===== src/rtl/frame_mem_arbiter_if.sv =====
// Bus bundle between the frame store arbiter and its neighbours.
//   VGA side     : frame_flag, vga_flag/hcount/vcount in; vga_pixel, done_vga out
//   Capture side : write_req/hcount/vcount/pixel in; write_ready out
//   ZBT side     : mem_addr, mem_we_b, mem_data_out, mem_data_drive out; mem_data_in in
// slave is the arbiter's view, master is the view of everything around it.
interface frame_mem_arbiter_if #(
  parameter int unsigned LOG_MEM  = 36,
  parameter int unsigned LOG_ADDR = 19
);
  logic                frame_flag;
  logic                vga_flag;
  logic [9:0]          vga_hcount;
  logic [9:0]          vga_vcount;
  logic [LOG_MEM-1:0]  vga_pixel;
  logic                done_vga;
  logic                write_req;
  logic [9:0]          write_hcount;
  logic [9:0]          write_vcount;
  logic [LOG_MEM-1:0]  write_pixel;
  logic                write_ready;
  logic [LOG_ADDR-1:0] mem_addr;
  logic                mem_we_b;
  logic [LOG_MEM-1:0]  mem_data_out;
  logic                mem_data_drive;
  logic [LOG_MEM-1:0]  mem_data_in;

  modport slave (
    input  frame_flag, vga_flag, vga_hcount, vga_vcount,
    input  write_req, write_hcount, write_vcount, write_pixel,
    input  mem_data_in,
    output vga_pixel, done_vga, write_ready,
    output mem_addr, mem_we_b, mem_data_out, mem_data_drive
  );

  modport master (
    output frame_flag, vga_flag, vga_hcount, vga_vcount,
    output write_req, write_hcount, write_vcount, write_pixel,
    output mem_data_in,
    input  vga_pixel, done_vga, write_ready,
    input  mem_addr, mem_we_b, mem_data_out, mem_data_drive
  );
endinterface


===== src/rtl/frame_mem_arbiter.sv =====
// Owns the ZBT port: VGA pixel-pair reads at top priority, capture writes
// queued in a 2-entry FIFO and issued in free slots, double-buffered frame
// store with display/write buffers swapped by frame_flag.
// Ports: clock, reset (async, active low), bus (frame_mem_arbiter_if.slave).
module frame_mem_arbiter #(
  parameter int unsigned LOG_MEM        = 36,
  parameter int unsigned LOG_ADDR       = 19,
  parameter int unsigned WORDS_PER_LINE = 320,
  parameter int unsigned FRAME_WORDS    = 153600
) (
  input logic                clock,
  input logic                reset,
  frame_mem_arbiter_if.slave bus
);

  localparam int unsigned H_LIMIT = 2 * WORDS_PER_LINE;
  localparam int unsigned V_LIMIT = FRAME_WORDS / WORDS_PER_LINE;

  typedef struct packed {
    logic [LOG_ADDR-1:0] addr;
    logic [LOG_MEM-1:0]  data;
  } wr_entry_t;

  logic                display_sel;
  wr_entry_t           fifo_q [2];
  logic                wr_ptr;
  logic                rd_ptr;
  logic [1:0]          count;
  // Read tracking: bit 0 is the issue stage, bit 3 the cycle before return.
  logic [3:0]          rd_v;
  logic [3:0]          rd_ok;
  logic                iss_wr;
  logic [LOG_ADDR-1:0] iss_addr;
  logic [LOG_MEM-1:0]  iss_data;
  logic                wd_v1;
  logic                wd_v2;
  logic [LOG_MEM-1:0]  wd1;
  logic [LOG_MEM-1:0]  wd2;

  logic                rd_ok_c;
  logic                wr_ok_c;
  logic                push_c;
  logic                pop_c;
  logic [1:0]          count_next_c;
  logic [LOG_ADDR-1:0] rd_addr_c;
  logic [LOG_ADDR-1:0] wr_addr_c;

  // base + line*320 + column/2; line*320 built as (line<<8)+(line<<6).
  function automatic logic [LOG_ADDR-1:0] word_addr(input logic       sel,
                                                     input logic [8:0] col,
                                                     input logic [9:0] line);
    logic [LOG_ADDR-1:0] base;
    base = sel ? LOG_ADDR'(FRAME_WORDS) : '0;
    return base + (LOG_ADDR'(line) << 8) + (LOG_ADDR'(line) << 6) + LOG_ADDR'(col);
  endfunction

  function automatic logic in_range(input logic [9:0] col, input logic [9:0] line);
    return (32'(col) < H_LIMIT) && (32'(line) < V_LIMIT);
  endfunction

  // Request decode and FIFO occupancy; a VGA request claims the slot.
  always_comb begin
    rd_ok_c      = in_range(bus.vga_hcount, bus.vga_vcount);
    wr_ok_c      = in_range(bus.write_hcount, bus.write_vcount);
    rd_addr_c    = word_addr(display_sel, bus.vga_hcount[9:1], bus.vga_vcount);
    wr_addr_c    = word_addr(~display_sel, bus.write_hcount[9:1], bus.write_vcount);
    push_c       = bus.write_req & bus.write_ready & wr_ok_c;
    pop_c        = ~bus.vga_flag & (count != 2'd0);
    count_next_c = count + 2'(push_c) - 2'(pop_c);
  end

  // Buffer select, write FIFO and slot issue stage.
  always_ff @(posedge clock or negedge reset) begin
    if (!reset) begin
      display_sel     <= 1'b0;
      fifo_q[0]       <= '0;
      fifo_q[1]       <= '0;
      wr_ptr          <= 1'b0;
      rd_ptr          <= 1'b0;
      count           <= 2'd0;
      bus.write_ready <= 1'b0;
      rd_v            <= '0;
      rd_ok           <= '0;
      iss_wr          <= 1'b0;
      iss_addr        <= '0;
      iss_data        <= '0;
    end else begin
      if (bus.frame_flag) display_sel <= ~display_sel;
      if (push_c) begin
        fifo_q[wr_ptr] <= '{addr: wr_addr_c, data: bus.write_pixel};
        wr_ptr         <= ~wr_ptr;
      end
      if (pop_c) rd_ptr <= ~rd_ptr;
      count           <= count_next_c;
      bus.write_ready <= (count_next_c < 2'd2);
      rd_v            <= {rd_v[2:0], bus.vga_flag};
      rd_ok           <= {rd_ok[2:0], bus.vga_flag & rd_ok_c};
      if (bus.vga_flag) begin
        iss_wr   <= 1'b0;
        iss_addr <= rd_addr_c;
      end else if (pop_c) begin
        iss_wr   <= 1'b1;
        iss_addr <= fifo_q[rd_ptr].addr;
        iss_data <= fifo_q[rd_ptr].data;
      end else begin
        iss_wr <= 1'b0;
      end
    end
  end

  // ZBT command/data stage and VGA return stage.
  always_ff @(posedge clock or negedge reset) begin
    if (!reset) begin
      bus.mem_addr       <= '0;
      bus.mem_we_b       <= 1'b1;
      bus.mem_data_out   <= '0;
      bus.mem_data_drive <= 1'b0;
      bus.vga_pixel      <= '0;
      bus.done_vga       <= 1'b0;
      wd_v1              <= 1'b0;
      wd_v2              <= 1'b0;
      wd1                <= '0;
      wd2                <= '0;
    end else begin
      if (rd_v[0] && rd_ok[0]) begin
        bus.mem_addr <= iss_addr;
        bus.mem_we_b <= 1'b1;
      end else if (iss_wr) begin
        bus.mem_addr <= iss_addr;
        bus.mem_we_b <= 1'b0;
      end else begin
        bus.mem_we_b <= 1'b1;
      end
      // Write data trails its address cycle by two clocks.
      wd_v1              <= iss_wr;
      wd1                <= iss_data;
      wd_v2              <= wd_v1;
      wd2                <= wd1;
      bus.mem_data_drive <= wd_v2;
      if (wd_v2) bus.mem_data_out <= wd2;
      bus.done_vga <= rd_v[3];
      if (rd_v[3]) bus.vga_pixel <= rd_ok[3] ? bus.mem_data_in : '0;
    end
  end

endmodule


===== src/flat_wrapper.sv =====
// flat-port wrapper written by rule: the top's interface ports become plain ports
module frame_mem_arbiter_flat 
#(
  parameter int unsigned LOG_MEM        = 36,
  parameter int unsigned LOG_ADDR       = 19,
  parameter int unsigned WORDS_PER_LINE = 320,
  parameter int unsigned FRAME_WORDS    = 153600
)
  (clock, reset, bus_frame_flag, bus_vga_flag, bus_vga_hcount, bus_vga_vcount, bus_write_req, bus_write_hcount, bus_write_vcount, bus_write_pixel, bus_mem_data_in, bus_vga_pixel, bus_done_vga, bus_write_ready, bus_mem_addr, bus_mem_we_b, bus_mem_data_out, bus_mem_data_drive);
  frame_mem_arbiter_if #(.LOG_MEM(LOG_MEM), .LOG_ADDR(LOG_ADDR)) bus_i ();
  input logic clock;
  input logic reset;
  input wire logic [$bits(bus_i.frame_flag)-1:0] bus_frame_flag;
  input wire logic [$bits(bus_i.vga_flag)-1:0] bus_vga_flag;
  input wire logic [$bits(bus_i.vga_hcount)-1:0] bus_vga_hcount;
  input wire logic [$bits(bus_i.vga_vcount)-1:0] bus_vga_vcount;
  input wire logic [$bits(bus_i.write_req)-1:0] bus_write_req;
  input wire logic [$bits(bus_i.write_hcount)-1:0] bus_write_hcount;
  input wire logic [$bits(bus_i.write_vcount)-1:0] bus_write_vcount;
  input wire logic [$bits(bus_i.write_pixel)-1:0] bus_write_pixel;
  input wire logic [$bits(bus_i.mem_data_in)-1:0] bus_mem_data_in;
  output wire logic [$bits(bus_i.vga_pixel)-1:0] bus_vga_pixel;
  output wire logic [$bits(bus_i.done_vga)-1:0] bus_done_vga;
  output wire logic [$bits(bus_i.write_ready)-1:0] bus_write_ready;
  output wire logic [$bits(bus_i.mem_addr)-1:0] bus_mem_addr;
  output wire logic [$bits(bus_i.mem_we_b)-1:0] bus_mem_we_b;
  output wire logic [$bits(bus_i.mem_data_out)-1:0] bus_mem_data_out;
  output wire logic [$bits(bus_i.mem_data_drive)-1:0] bus_mem_data_drive;
  assign bus_i.frame_flag = bus_frame_flag;
  assign bus_i.vga_flag = bus_vga_flag;
  assign bus_i.vga_hcount = bus_vga_hcount;
  assign bus_i.vga_vcount = bus_vga_vcount;
  assign bus_i.write_req = bus_write_req;
  assign bus_i.write_hcount = bus_write_hcount;
  assign bus_i.write_vcount = bus_write_vcount;
  assign bus_i.write_pixel = bus_write_pixel;
  assign bus_i.mem_data_in = bus_mem_data_in;
  assign bus_vga_pixel = bus_i.vga_pixel;
  assign bus_done_vga = bus_i.done_vga;
  assign bus_write_ready = bus_i.write_ready;
  assign bus_mem_addr = bus_i.mem_addr;
  assign bus_mem_we_b = bus_i.mem_we_b;
  assign bus_mem_data_out = bus_i.mem_data_out;
  assign bus_mem_data_drive = bus_i.mem_data_drive;
  frame_mem_arbiter #(.LOG_MEM(LOG_MEM), .LOG_ADDR(LOG_ADDR), .WORDS_PER_LINE(WORDS_PER_LINE), .FRAME_WORDS(FRAME_WORDS)) u_core (.clock(clock), .reset(reset), .bus(bus_i));
endmodule

===== config.mk =====
export PLATFORM = ihp-sg13g2
export DESIGN_NAME = frame_mem_arbiter_flat
export DESIGN_NICKNAME = d
export VERILOG_FILES = /design/src/rtl/frame_mem_arbiter_if.sv /design/src/rtl/frame_mem_arbiter.sv /design/src/flat_wrapper.sv
export SDC_FILE = /design/constraint.sdc
export NUM_CORES = 1
export LEC_CHECK = 0
export ABC_CLOCK_PERIOD_IN_PS = 2300
export BUFFER_PORTS_ARGS = -buffer_cell sg13g2_buf_2
export CAP_MARGIN = 20
export CORE_UTILIZATION = 40
export DETAILED_ROUTE_END_ITERATION = 6
export SLEW_MARGIN = 20
export SYNTH_ARGS = -nofsm -noshare
export SYNTH_HDL_FRONTEND = slang
export SYNTH_SLANG_ARGS = --single-unit

===== constraint.sdc =====
create_clock -name clock -period 2.3 [get_ports clock]
set_input_delay 0.345 -clock clock [delete_from_list [all_inputs] [get_ports clock]]
set_output_delay 0.345 -clock clock [all_outputs]
set_load 0.01 [all_outputs]

# == Word-level counts from Yosys, hierarchy flattened ==
# Cells that the tools add are included.
# word_totals
n_memories,0
latch_bits,0
romBits,0
reg_bits,348
output_inout_bits,95
ramBits,0
in_bits,117
# classes
multipliers,0
addsub,8
n_reduce_logical,8
bitwise,10
eq_ne,0
order_cmp,8
div_mod_pow,0
n_mux,17
shift,0
# ops
operator,count
$mux W55,4
$bwmux W110,1
$mux W19,4
$demux W55 S1,1
$add A19 B16 Y19,2
$add A19 B18 Y19,2
$add A19 B9 Y19,2
$mux W18,2
$mux W36,1
$lt A10 B10 Y1 const B,2
$lt A10 B9 Y1 const B,2
$reduce_bool A2 Y1,3
$and A1 B1 Y1,4
$ge A2 B2 Y1 const B,2
$logic_and A1 B1 Y1,4
$mux W1,4
$not A1 Y1,4
$not A1 Y2,2
$add A2 B1 Y2,1
$lt A2 B1 Y1 const B,1
$lt A2 B2 Y1 const B,1
$reduce_and A2 Y1,1
$sub A2 B1 Y2,1

# == Logic depth before layout (Yosys ltp) ==
# Gate-level depths: netlist of run 1.
# depth
word_depth,6
mapped_depth,13

# == Least setup slack after synthesis of run 1 ==
# Ideal clock, no wire load.
# synth_path
path_kind,input -> register
startpoint,input bus_vga_hcount[8]
endpoint,register u_core.iss_addr[16]
n_path_buf,3
t_arrival_ps,1645
path_stages,12
setup_ps,118
setup_slack_ps,536
cell_sequence,buf_2 > and4_1 > a22oi_1 > o21ai_1 > and3_1 > buf_2 > a21o_1 > buf_8 > a22oi_1 > nor4_2 > xnor2_1 > mux2_1
# synth_between
elab_chain_cells,2
# synth_rtl
element,line_no,rtl
"start, declared",flat_wrapper.sv:15,input wire logic [$bits(bus_i.vga_hcount)-1:0] bus_vga_hcount;
$add A19 B9 Y19,frame_mem_arbiter.sv:54,return base + (LOG_ADDR'(line) << 8) + (LOG_ADDR'(line) << 6) + LOG_ADDR'(col);
$mux W19,frame_mem_arbiter.sv:98,if (bus.vga_flag) begin
"end signal, assigned",frame_mem_arbiter.sv:100,iss_addr <= rd_addr_c;
"end signal, assigned",frame_mem_arbiter.sv:103,iss_addr <= fifo_q[rd_ptr].addr;
"end, declared",frame_mem_arbiter.sv:33,logic [LOG_ADDR-1:0] iss_addr;
# Every way passes these cells.
# A chain may end at the register's enable or synchronous reset.

# == Worst setup path in the final report of run 1 ==
# layout_path
startpoint,register u_core.display_sel
endpoint,register u_core.iss_addr[15]
# layout_between
elab_chain_cells,5
# layout_rtl
element,line_no,rtl
"start, declared",frame_mem_arbiter.sv:24,logic display_sel;
"start signal, assigned",frame_mem_arbiter.sv:88,if (bus.frame_flag) display_sel <= ~display_sel;
$mux W18,frame_mem_arbiter.sv:53,base = sel ? LOG_ADDR'(FRAME_WORDS) : '0;
$add A19 B18 Y19,frame_mem_arbiter.sv:54,
$add A19 B16 Y19,frame_mem_arbiter.sv:54,
$add A19 B9 Y19,frame_mem_arbiter.sv:54,
$mux W19,frame_mem_arbiter.sv:98,
# Every way passes these cells.

==> results of run 1 <==
-- layout by cell type, fill, tap and decap left out, types with 48 or more instances in the layout --
| cell type | Yosys | routed |
|---|---|---|
| buf_2 | 16 | 215 |
| buf_1 | 69 | 178 |
| nand2_1 | 80 | 80 |
| inv_1 | 53 | 53 |
| mux2_1 | 164 | 164 |
| o21ai_1 | 100 | 100 |
| dfrbpq_1 | 348 | 348 |
| a21oi_1 | 136 | 136 |
| buf_16 | 3 | 48 |
| nor2_1 | 75 | 75 |
| nand3_1 | 53 | 53 |
-- critical path, stage by stage (launching register included) --
cell and delay [ps]:
dfrbpq_1 230, buf_1 180, buf_1 210, buf_1 170, nor3_1 70, a221oi_1 170, nand3_1 120, a21o_1 220
nand3_1 60, nand4_1 160, xnor2_1 130, mux2_1 120
-- metal layers --
metal,up-vias,global-route usage (%)
Metal5,-,0
Metal4,0,0.0143
Metal3,104,11.5
Metal2,4678,17.2
Metal1,5610,-
-- layout make-up --
class / instances / area, um2 / area share [%]
clock inverter: 1 / 10.9 / 0.0334
multi-input combinational: 850 / 9480 / 29.1
sequential: 348 / 17000 / 52.4
timing repair buffer: 397 / 3320 / 10.2
inverter: 54 / 296 / 0.909
clock buffer: 57 / 2390 / 7.34
-- kinds of logic (layout without fill, tap and decap cells) --
kind of cell,Yosys count,in the layout,share of synthesized area (%)
buffers and inverters,157,509,4.87
AND/OR/NAND/NOR,353,353,10.8
flip-flops,348,348,61.1
multiplexers,164,164,10.7
XOR/XNOR,59,59,3.07
AO/OA/AOI/OAI,274,274,9.42
-- power groups by stage --
stage                     clock [mW]  combinational [mW]  sequential, mW
final                           5.01                3.59            12.3
after global routing            5.29                4.00            12.5
after CTS                       5.07                3.63            12.4
after detailed placement           0                3.60            12.4
after global placement             0                3.53            12.4
after floorplan                    0                2.43            12.2
-- metrics by stage --
stage	area, um2	hold slack [ps]
finish	32500	178
global route	32500	137
CTS	32500	143
global placement	30100	184
floorplan	27900	184
detailed placement	30100	184
-- sequential cells by signal, indices dropped and copies added, names as in the netlist --
name	cells
u_core.bus.done_vga	1
u_core.bus.mem_addr	19
u_core.bus.mem_data_drive	1
u_core.bus.mem_data_out	36
u_core.bus.mem_we_b	1
u_core.bus.vga_pixel	36
u_core.bus.write_ready	1
u_core.count	2
u_core.display_sel	1
u_core.fifo_q	110
u_core.iss_addr	19
u_core.iss_data	36
u_core.iss_wr	1
u_core.rd_ok	4
u_core.rd_ptr	1
u_core.rd_v	4
u_core.wd1	36
u_core.wd2	36
u_core.wd_v1	1
u_core.wd_v2	1
u_core.wr_ptr	1
-- path summary, 6_finish.rpt --
path                                            end  slack [ps]  depth (start not counted)
max in group asynchronous         u_core.fifo_q[63]        1340                          4
min                              u_core.display_sel         180                          2
min in group asynchronous  u_core.bus.vga_pixel[23]         290                          1
max reg2reg                     u_core.iss_addr[15]         350                         11
min reg2reg                          u_core.wd2[12]         180                          0
max                             u_core.iss_addr[15]         350                         11
==> flow_summary.json, run 1 <==
{
  "status": "completed",
  "initial_core_util_pct": 40.6,
  "yosysTopAreaCell": "dfrbpq_1",
  "required_ps": 2500,
  "fin_skew_ps": 8.50,
  "placement.io_buffers": 209,
  "tightest_slew_ps": 553,
  "synth_area_um2": 27900,
  "die_area_um2": 89400,
  "clockRootBuffer": "buf_8",
  "die_w_um": 299,
  "clkSinkCount": 348,
  "routed.top_layer": "Metal4",
  "pwr-share-comb_pct": 17.1,
  "clk_path_buf_depth": 3,
  "final_util_pct": 47.4,
  "crit_type": "reg2reg",
  "p_leak_nw": 2490,
  "drv_fanout": 0,
  "cts.hold.buffers_added": 0,
  "yosysTopAreaCellShare_pct": 61.1,
  "grt_pass1_wl_um": 75800,
  "cts_resized": 0,
  "final_cell_count_no_fill": 1707,
  "period_share_pct": 84.9,
  "tns_ps": 0,
  "min-delay-start": "bus_frame_flag",
  "die_h_um": 299,
  "internal-power_mw": 16.8,
  "ys.flop_type": "dfrbpq_1",
  "power_density_nw_per_um2": 643,
  "ys.warnings.count": 1,
  "hpwl_um": 37800,
  "synth_commonest_cells": "348 x dfrbpq_1, 164 x mux2_1, 136 x a21oi_1, 100 x o21ai_1, 80 x nand2_1",
  "p_sw_share_pct": 19.7,
  "relSlewSlack_pct": 77.9,
  "worstPathMaxFanout": 7,
  "ys_seq_elements": 348,
  "via_per_inst": 6.09,
  "wl_per_cell_um": 28.6,
  "grt_max_degree": 9,
  "num_rows": 69,
  "numCtsBuffers": 53,
  "cts_tree": "done",
  "grt_pass1_vias": 11000,
  "crit_path_end_kind": "flip-flop",
  "synth_area_leaders": "dfrbpq_1 61%, mux2_1 11%, a21oi_1 4.4%, o21ai_1 3.3%, xnor2_1 2.3%",
  "cts_htree_levels": 3,
  "seq_power_share_pct": 58.9,
  "io-pin-count": 212,
  "wirelength_metal2_um": 26400,
  "synth.most_common_cell": "dfrbpq_1",
  "dr.first_iter.drc_count": 407,
  "tapCellCount": 0,
  "worstHoldPathType": "in2reg",
  "drive_gt1_share_pct": 16.6,
  "globalRouteTotalUtil_pct": 7.04,
  "place.gp.congestion": 0.498,
  "clk-insertion-delay-late_ps": 310,
  "place_ws_ps": 150,
  "drc": 0,
  "vias": 10400,
  "drt_wl_total_um": 48800,
  "clk_pin_slew_ps": 30,
  "coreArea_um2": 68700,
  "wl_metal3_um": 21800,
  "n_antenna_cell": 0,
  "fill_cells": 3847,
  "syn_to_final_growth_pct": 16.7,
  "maxCapViolations": 0,
  "cp.arrival_ps": 2150,
  "worstReg2RegStart": "u_core.display_sel",
  "worstSetupStartpointType": "flip-flop",
  "syn-num-nets": 1472,
  "dp.cells": 1649,
  "finalPower_mw": 20.9,
  "antenna_found_initial": 0,
  "synthCells": 1355,
  "drt-pass1-iter-count": 4,
  "setup_slack_ps": 348,
  "postCtsSetupRepairBufs": 0,
  "rsz0062_at_grt": "no",
  "gr-total-overflow": 0,
  "ys_seq_area_share_pct": 61.1,
  "crit_start": "u_core.display_sel",
  "fin_crit_ps": 1950,
  "hold_violations": 0,
  "slew_violations": 0,
  "nets": 1821,
  "ant_nets": 0,
  "wl_metal4_um": 486,
  "yosysUniqueCellTypes": 33,
  "vdd_drop_max_uv": 5830,
  "p_clk_share_pct": 23.9,
  "post_synth.cell_area_avg_um2": 20.6,
  "switchingPower_mw": 4.11,
  "max_freq_mhz": 512,
  "setup_viol": 0
}
No activity file was read; power rests on OpenSTA's default activity.
==> inputs of run 2 (changes only) <==
ABC_CLOCK_PERIOD_IN_PS = 1800   (was 2300)
clock period = 1.8 ns   (was 2.3 ns; I/O delays follow)
==> flow_summary.json, run 2 (synthesis gave the netlist of run 1 again) <==
{
  "globalRouteTotalUtil_pct": 7.10,
  "drv_fanout": 0,
  "worstSetupStartpointType": "flip-flop",
  "finalPower_mw": 26.8,
  "place_ws_ps": -54.2,
  "crit_type": "reg2reg",
  "die_w_um": 299,
  "max_freq_mhz": 594,
  "status": "completed",
  "setup_slack_ps": 116,
  "final_cell_mix": "348 x dfrbpq_1, 238 x buf_2, 200 x buf_1",
  "final_util_pct": 48.2,
  "dr.first_iter.drc_count": 536,
  "layout_commonest_cell": "dfrbpq_1",
  "period_share_pct": 93.5,
  "clockRootBuffer": "buf_8",
  "io-pin-count": 212,
  "syn_to_final_growth_pct": 18.7,
  "tapCellCount": 0,
  "worstHoldPathType": "in2reg",
  "hpwl_um": 38500,
  "maxCapViolations": 0,
  "fin_skew_ps": 12.0,
  "hold_violations": 0,
  "final_cell_count_no_fill": 1762,
  "grt_pass1_vias": 11300,
  "numCtsBuffers": 53,
  "num_rows": 69,
  "drt_wl_total_um": 48600,
  "antenna_found_initial": 0,
  "top_register": "u_core.fifo_q",
  "largest_register_ffs": 110,
  "gr-total-overflow": 0,
  "tns_ps": 0,
  "cts_htree_levels": 3,
  "slew_violations": 0,
  "power_density_nw_per_um2": 810,
  "ant_nets": 0,
  "grt_max_degree": 9,
  "fin_hold_ws_ps": 93.9,
  "drt-pass1-iter-count": 4,
  "cp.arrival_ps": 1890,
  "place.gp.congestion": 0.501,
  "worstPathMaxFanout": 8,
  "die_area_um2": 89400,
  "drive_gt1_share_pct": 17.9,
  "coreArea_um2": 68700,
  "nets": 1876,
  "via_per_inst": 6.02,
  "drc": 0,
  "required_ps": 2010,
  "die_h_um": 299,
  "fin_crit_ps": 1680,
  "cts_tree": "done",
  "vias": 10600,
  "grt_pass1_wl_um": 76600,
  "final_cell_area_um2": 33100,
  "clk-insertion-delay-late_ps": 320,
  "clkSinkCount": 348,
  "relSlewSlack_pct": 79.8,
  "n_antenna_cell": 0,
  "setup_viol": 0,
  "dp.cells": 1701,
  "wl_per_cell_um": 27.6,
  "p_leak_nw": 2470,
  "initial_core_util_pct": 40.6,
  "clk_path_buf_depth": 3,
  "vdd_drop_max_uv": 12500,
  "clk_pin_slew_ps": 30,
  "tightest_slew_ps": 507,
  "dpl-instance-area_um2": 30700,
  "crit_path_end_kind": "flip-flop",
  "placement.io_buffers": 209
}
## run 2: layout make-up
class                           count  area, um2
Clock buffer                       57       2390
Clock inverter                      1       10.9
Fill cell                        3806      35600
Inverter                           54        296
Multi-Input combinational cell    850       9480
Sequential cell                   348      17000
Timing Repair Buffer              452       3890
## run 2: critical path, stage by stage (launching register included)
cell and delay [ps]:
dfrbpq_1 270, buf_2 170, xnor2_1 150, nand2b_1 110, nand4_1 170, buf_1 130
a21oi_2 80, or3_1 90, nand3_1 80, a221oi_1 190, mux2_1 130
## run 2: final timing paths
path                               startpoint                 endpoint  slack, ps  cells past startpoint
min in group asynchronous               reset  u_core.bus.vga_pixel[3]        210                      1
min                            bus_frame_flag       u_core.display_sel         90                      2
max reg2reg                u_core.display_sel        u_core.fifo_q[53]        120                     10
max in group asynchronous               reset           u_core.wd1[14]        890                      5
min reg2reg                    u_core.wd1[33]           u_core.wd2[33]        190                      0
max                        u_core.display_sel        u_core.fifo_q[53]        120                     10
## run 2: power breakdown
group / total (mW) / switching (mW) / internal, mW
clock: 6.36 / 2.14 / 4.22
combinational: 4.72 / 2.21 / 2.50
sequential: 15.7 / 0.900 / 14.8
total: 26.8 / 5.25 / 21.6
## run 2: metal layers
metal / wire [um] / part of all wire [%] / vias up / global-route usage, %
Metal5: 0 / 0 / - / 0
Metal4: 494 / 1.0 / 2 / 0.0239
Metal2: 26400 / 54 / 4750 / 17.4
Metal1: - / - / 5733 / -
Metal3: 21700 / 45 / 124 / 11.5
## run 2: repair_timing
item	CTS	global route
endpoints found under the setup margin	0	8
gates resized for setup	0	2
setup buffers	0	3
hold buffers	0	0
==> inputs of run 3 (changes only) <==
ABC_CLOCK_PERIOD_IN_PS = 2000   (was 1800)
CORE_UTILIZATION = 54   (was 40)
PLACE_DENSITY = 0.78   (was unset)
clock period = 2 ns   (was 1.8 ns; I/O delays follow)
==> flow_summary.json, run 3 (synthesis gave the netlist of run 1 again) <==
{
  "status": "completed",
  "worstReg2RegStart": "u_core.display_sel",
  "die_h_um": 262,
  "cp_slowest_cell": "dfrbpq_1",
  "place_ws_ps": -16.4,
  "maxCapViolations": 0,
  "coreArea_um2": 50500,
  "routed.top_layer": "Metal4",
  "n_antenna_cell": 0,
  "drive_gt1_share_pct": 17.1,
  "die_area_um2": 68800,
  "min-delay-start": "bus_vga_hcount[2]",
  "p_leak_nw": 1370,
  "drc": 0,
  "fin_skew_ps": 14.1,
  "antenna_found_initial": 0,
  "cp.arrival_ps": 2080,
  "initial_core_util_pct": 55.2,
  "rsz0062_at_grt": "no",
  "wl_per_cell_um": 28.1,
  "wl_metal3_um": 20000,
  "hpwl_um": 37700,
  "vdd_drop_max_uv": 9120,
  "worstHoldPathType": "in2reg",
  "placement.io_buffers": 209,
  "crit_start": "u_core.display_sel",
  "io-pin-count": 212,
  "critPathMaxStageDelay_ps": 280,
  "fin_hold_ws_ps": 149,
  "cts_tree": "done",
  "die_w_um": 262,
  "setup_slack_ps": 127,
  "vias": 10700,
  "numCtsBuffers": 53,
  "ant_nets": 0,
  "final_util_pct": 64.9,
  "max_freq_mhz": 534,
  "clk-insertion-delay-late_ps": 320,
  "syn_to_final_growth_pct": 17.6,
  "place.gp.congestion": 0.491,
  "layout_commonest_cell": "dfrbpq_1",
  "crit_chain": "buf_2, buf_1, nand3b_1, o21ai_1, a22oi_1, o21ai_1, a21oi_2, a22oi_1, nor4_2, xnor2_1, mux2_1",
  "grt_pass1_wl_um": 75800,
  "clockRootBuffer": "buf_8",
  "worstSetupStartpointType": "flip-flop",
  "crit_path_end_kind": "flip-flop",
  "wl_metal4_um": 985,
  "grt_pass1_vias": 11100,
  "nets": 1841,
  "top_register": "u_core.fifo_q",
  "wirelength_metal2_um": 27500,
  "final_cell_count_no_fill": 1727,
  "fin_crit_ps": 1870,
  "tightest_slew_ps": 486,
  "tapCellCount": 0,
  "crit_type": "reg2reg",
  "gr-total-overflow": 0,
  "worstPathMaxFanout": 8,
  "dp.cells": 1668,
  "clk_pin_slew_ps": 30,
  "hold_violations": 0,
  "drt-pass1-iter-count": 4,
  "drt_wl_total_um": 48500,
  "clkSinkCount": 348,
  "cts_htree_levels": 3,
  "globalRouteTotalUtil_pct": 9.16,
  "cts.hold.buffers_added": 0,
  "period_share_pct": 93.7,
  "final_cell_mix": "348 x dfrbpq_1, 223 x buf_2, 185 x buf_1",
  "slew_violations": 0,
  "grt_max_degree": 9,
  "largest_register_ffs": 110,
  "power_density_nw_per_um2": 736,
  "num_rows": 59,
  "required_ps": 2200,
  "clk_path_buf_depth": 3,
  "relSlewSlack_pct": 80.6,
  "setup_viol": 0,
  "tns_ps": 0,
  "dr.first_iter.drc_count": 510,
  "via_per_inst": 6.17,
  "drv_fanout": 0
}
## run 3: cell types whose count changed in the layout (fill, tap and decap cells not counted)
| cell | delta |
|---|---|
| buf_2 | -15 |
| buf_1 | -15 |
| buf_8 | -1 |
| buf_4 | -4 |
## run 3: final cells by class
cell class / count / area, um2
clock buffer: 57 / 2390
sequential: 348 / 17000
fill: 2284 / 17700
timing repair buffer: 417 / 3560
clock inverter: 1 / 10.9
multi-input combinational: 850 / 9480
inverter: 54 / 296
## run 3: worst max-delay path, delay by kind of cell, from the launching register on
kind                      cells  cell delay [ps]
xor gates and xnor gates      1              120
and+or+nand+nor               2              300
muxes                         1              110
buffers and inverters         2              380
DFF                           1              280
AOI/OAI and AO/OA             5              570
## run 3: per-layer routing
metal | global-route usage, % | vias up
Metal5 | 0 | -
Metal1 | - | 5657
Metal3 | 13.4 | 175
Metal2 | 24.2 | 4828
Metal4 | 0.150 | 0
## run 3: path summary, 6_finish.rpt
kind                                                  to  slack, ps  cells past startpoint
worst max-delay path                 u_core.iss_addr[16]        130                     11
worst min-delay path                  u_core.iss_addr[1]        150                      3
worst max register to register       u_core.iss_addr[16]        130                     11
worst min register to register             u_core.wd2[1]        180                      0
max in group asynchronous       u_core.bus.vga_pixel[15]       1080                      4
min in group asynchronous            u_core.iss_data[10]        260                      1
## run 3: repair_timing
item / 4_1_cts / 5_1_grt
resized for setup: 0 / 0
setup buffers: 0 / 1
setup endpoints to repair: 0 / 2
## run 3: report_power, final
group | internal [mW] | switching (mW)
clock network | 3.80 | 1.90
logic | 2.21 | 2.00
registers | 13.4 | 0.863
## run 3: metrics by stage
stage          instance area [um2]  total power, mW
4_1_cts                      32800             24.2
3_3_place_gp                 30400             18.3
2_1_floorplan                27900             16.9
6_report                     32800             24.1
3_5_place_dp                 30400             18.5
5_1_grt                      32800             25.1
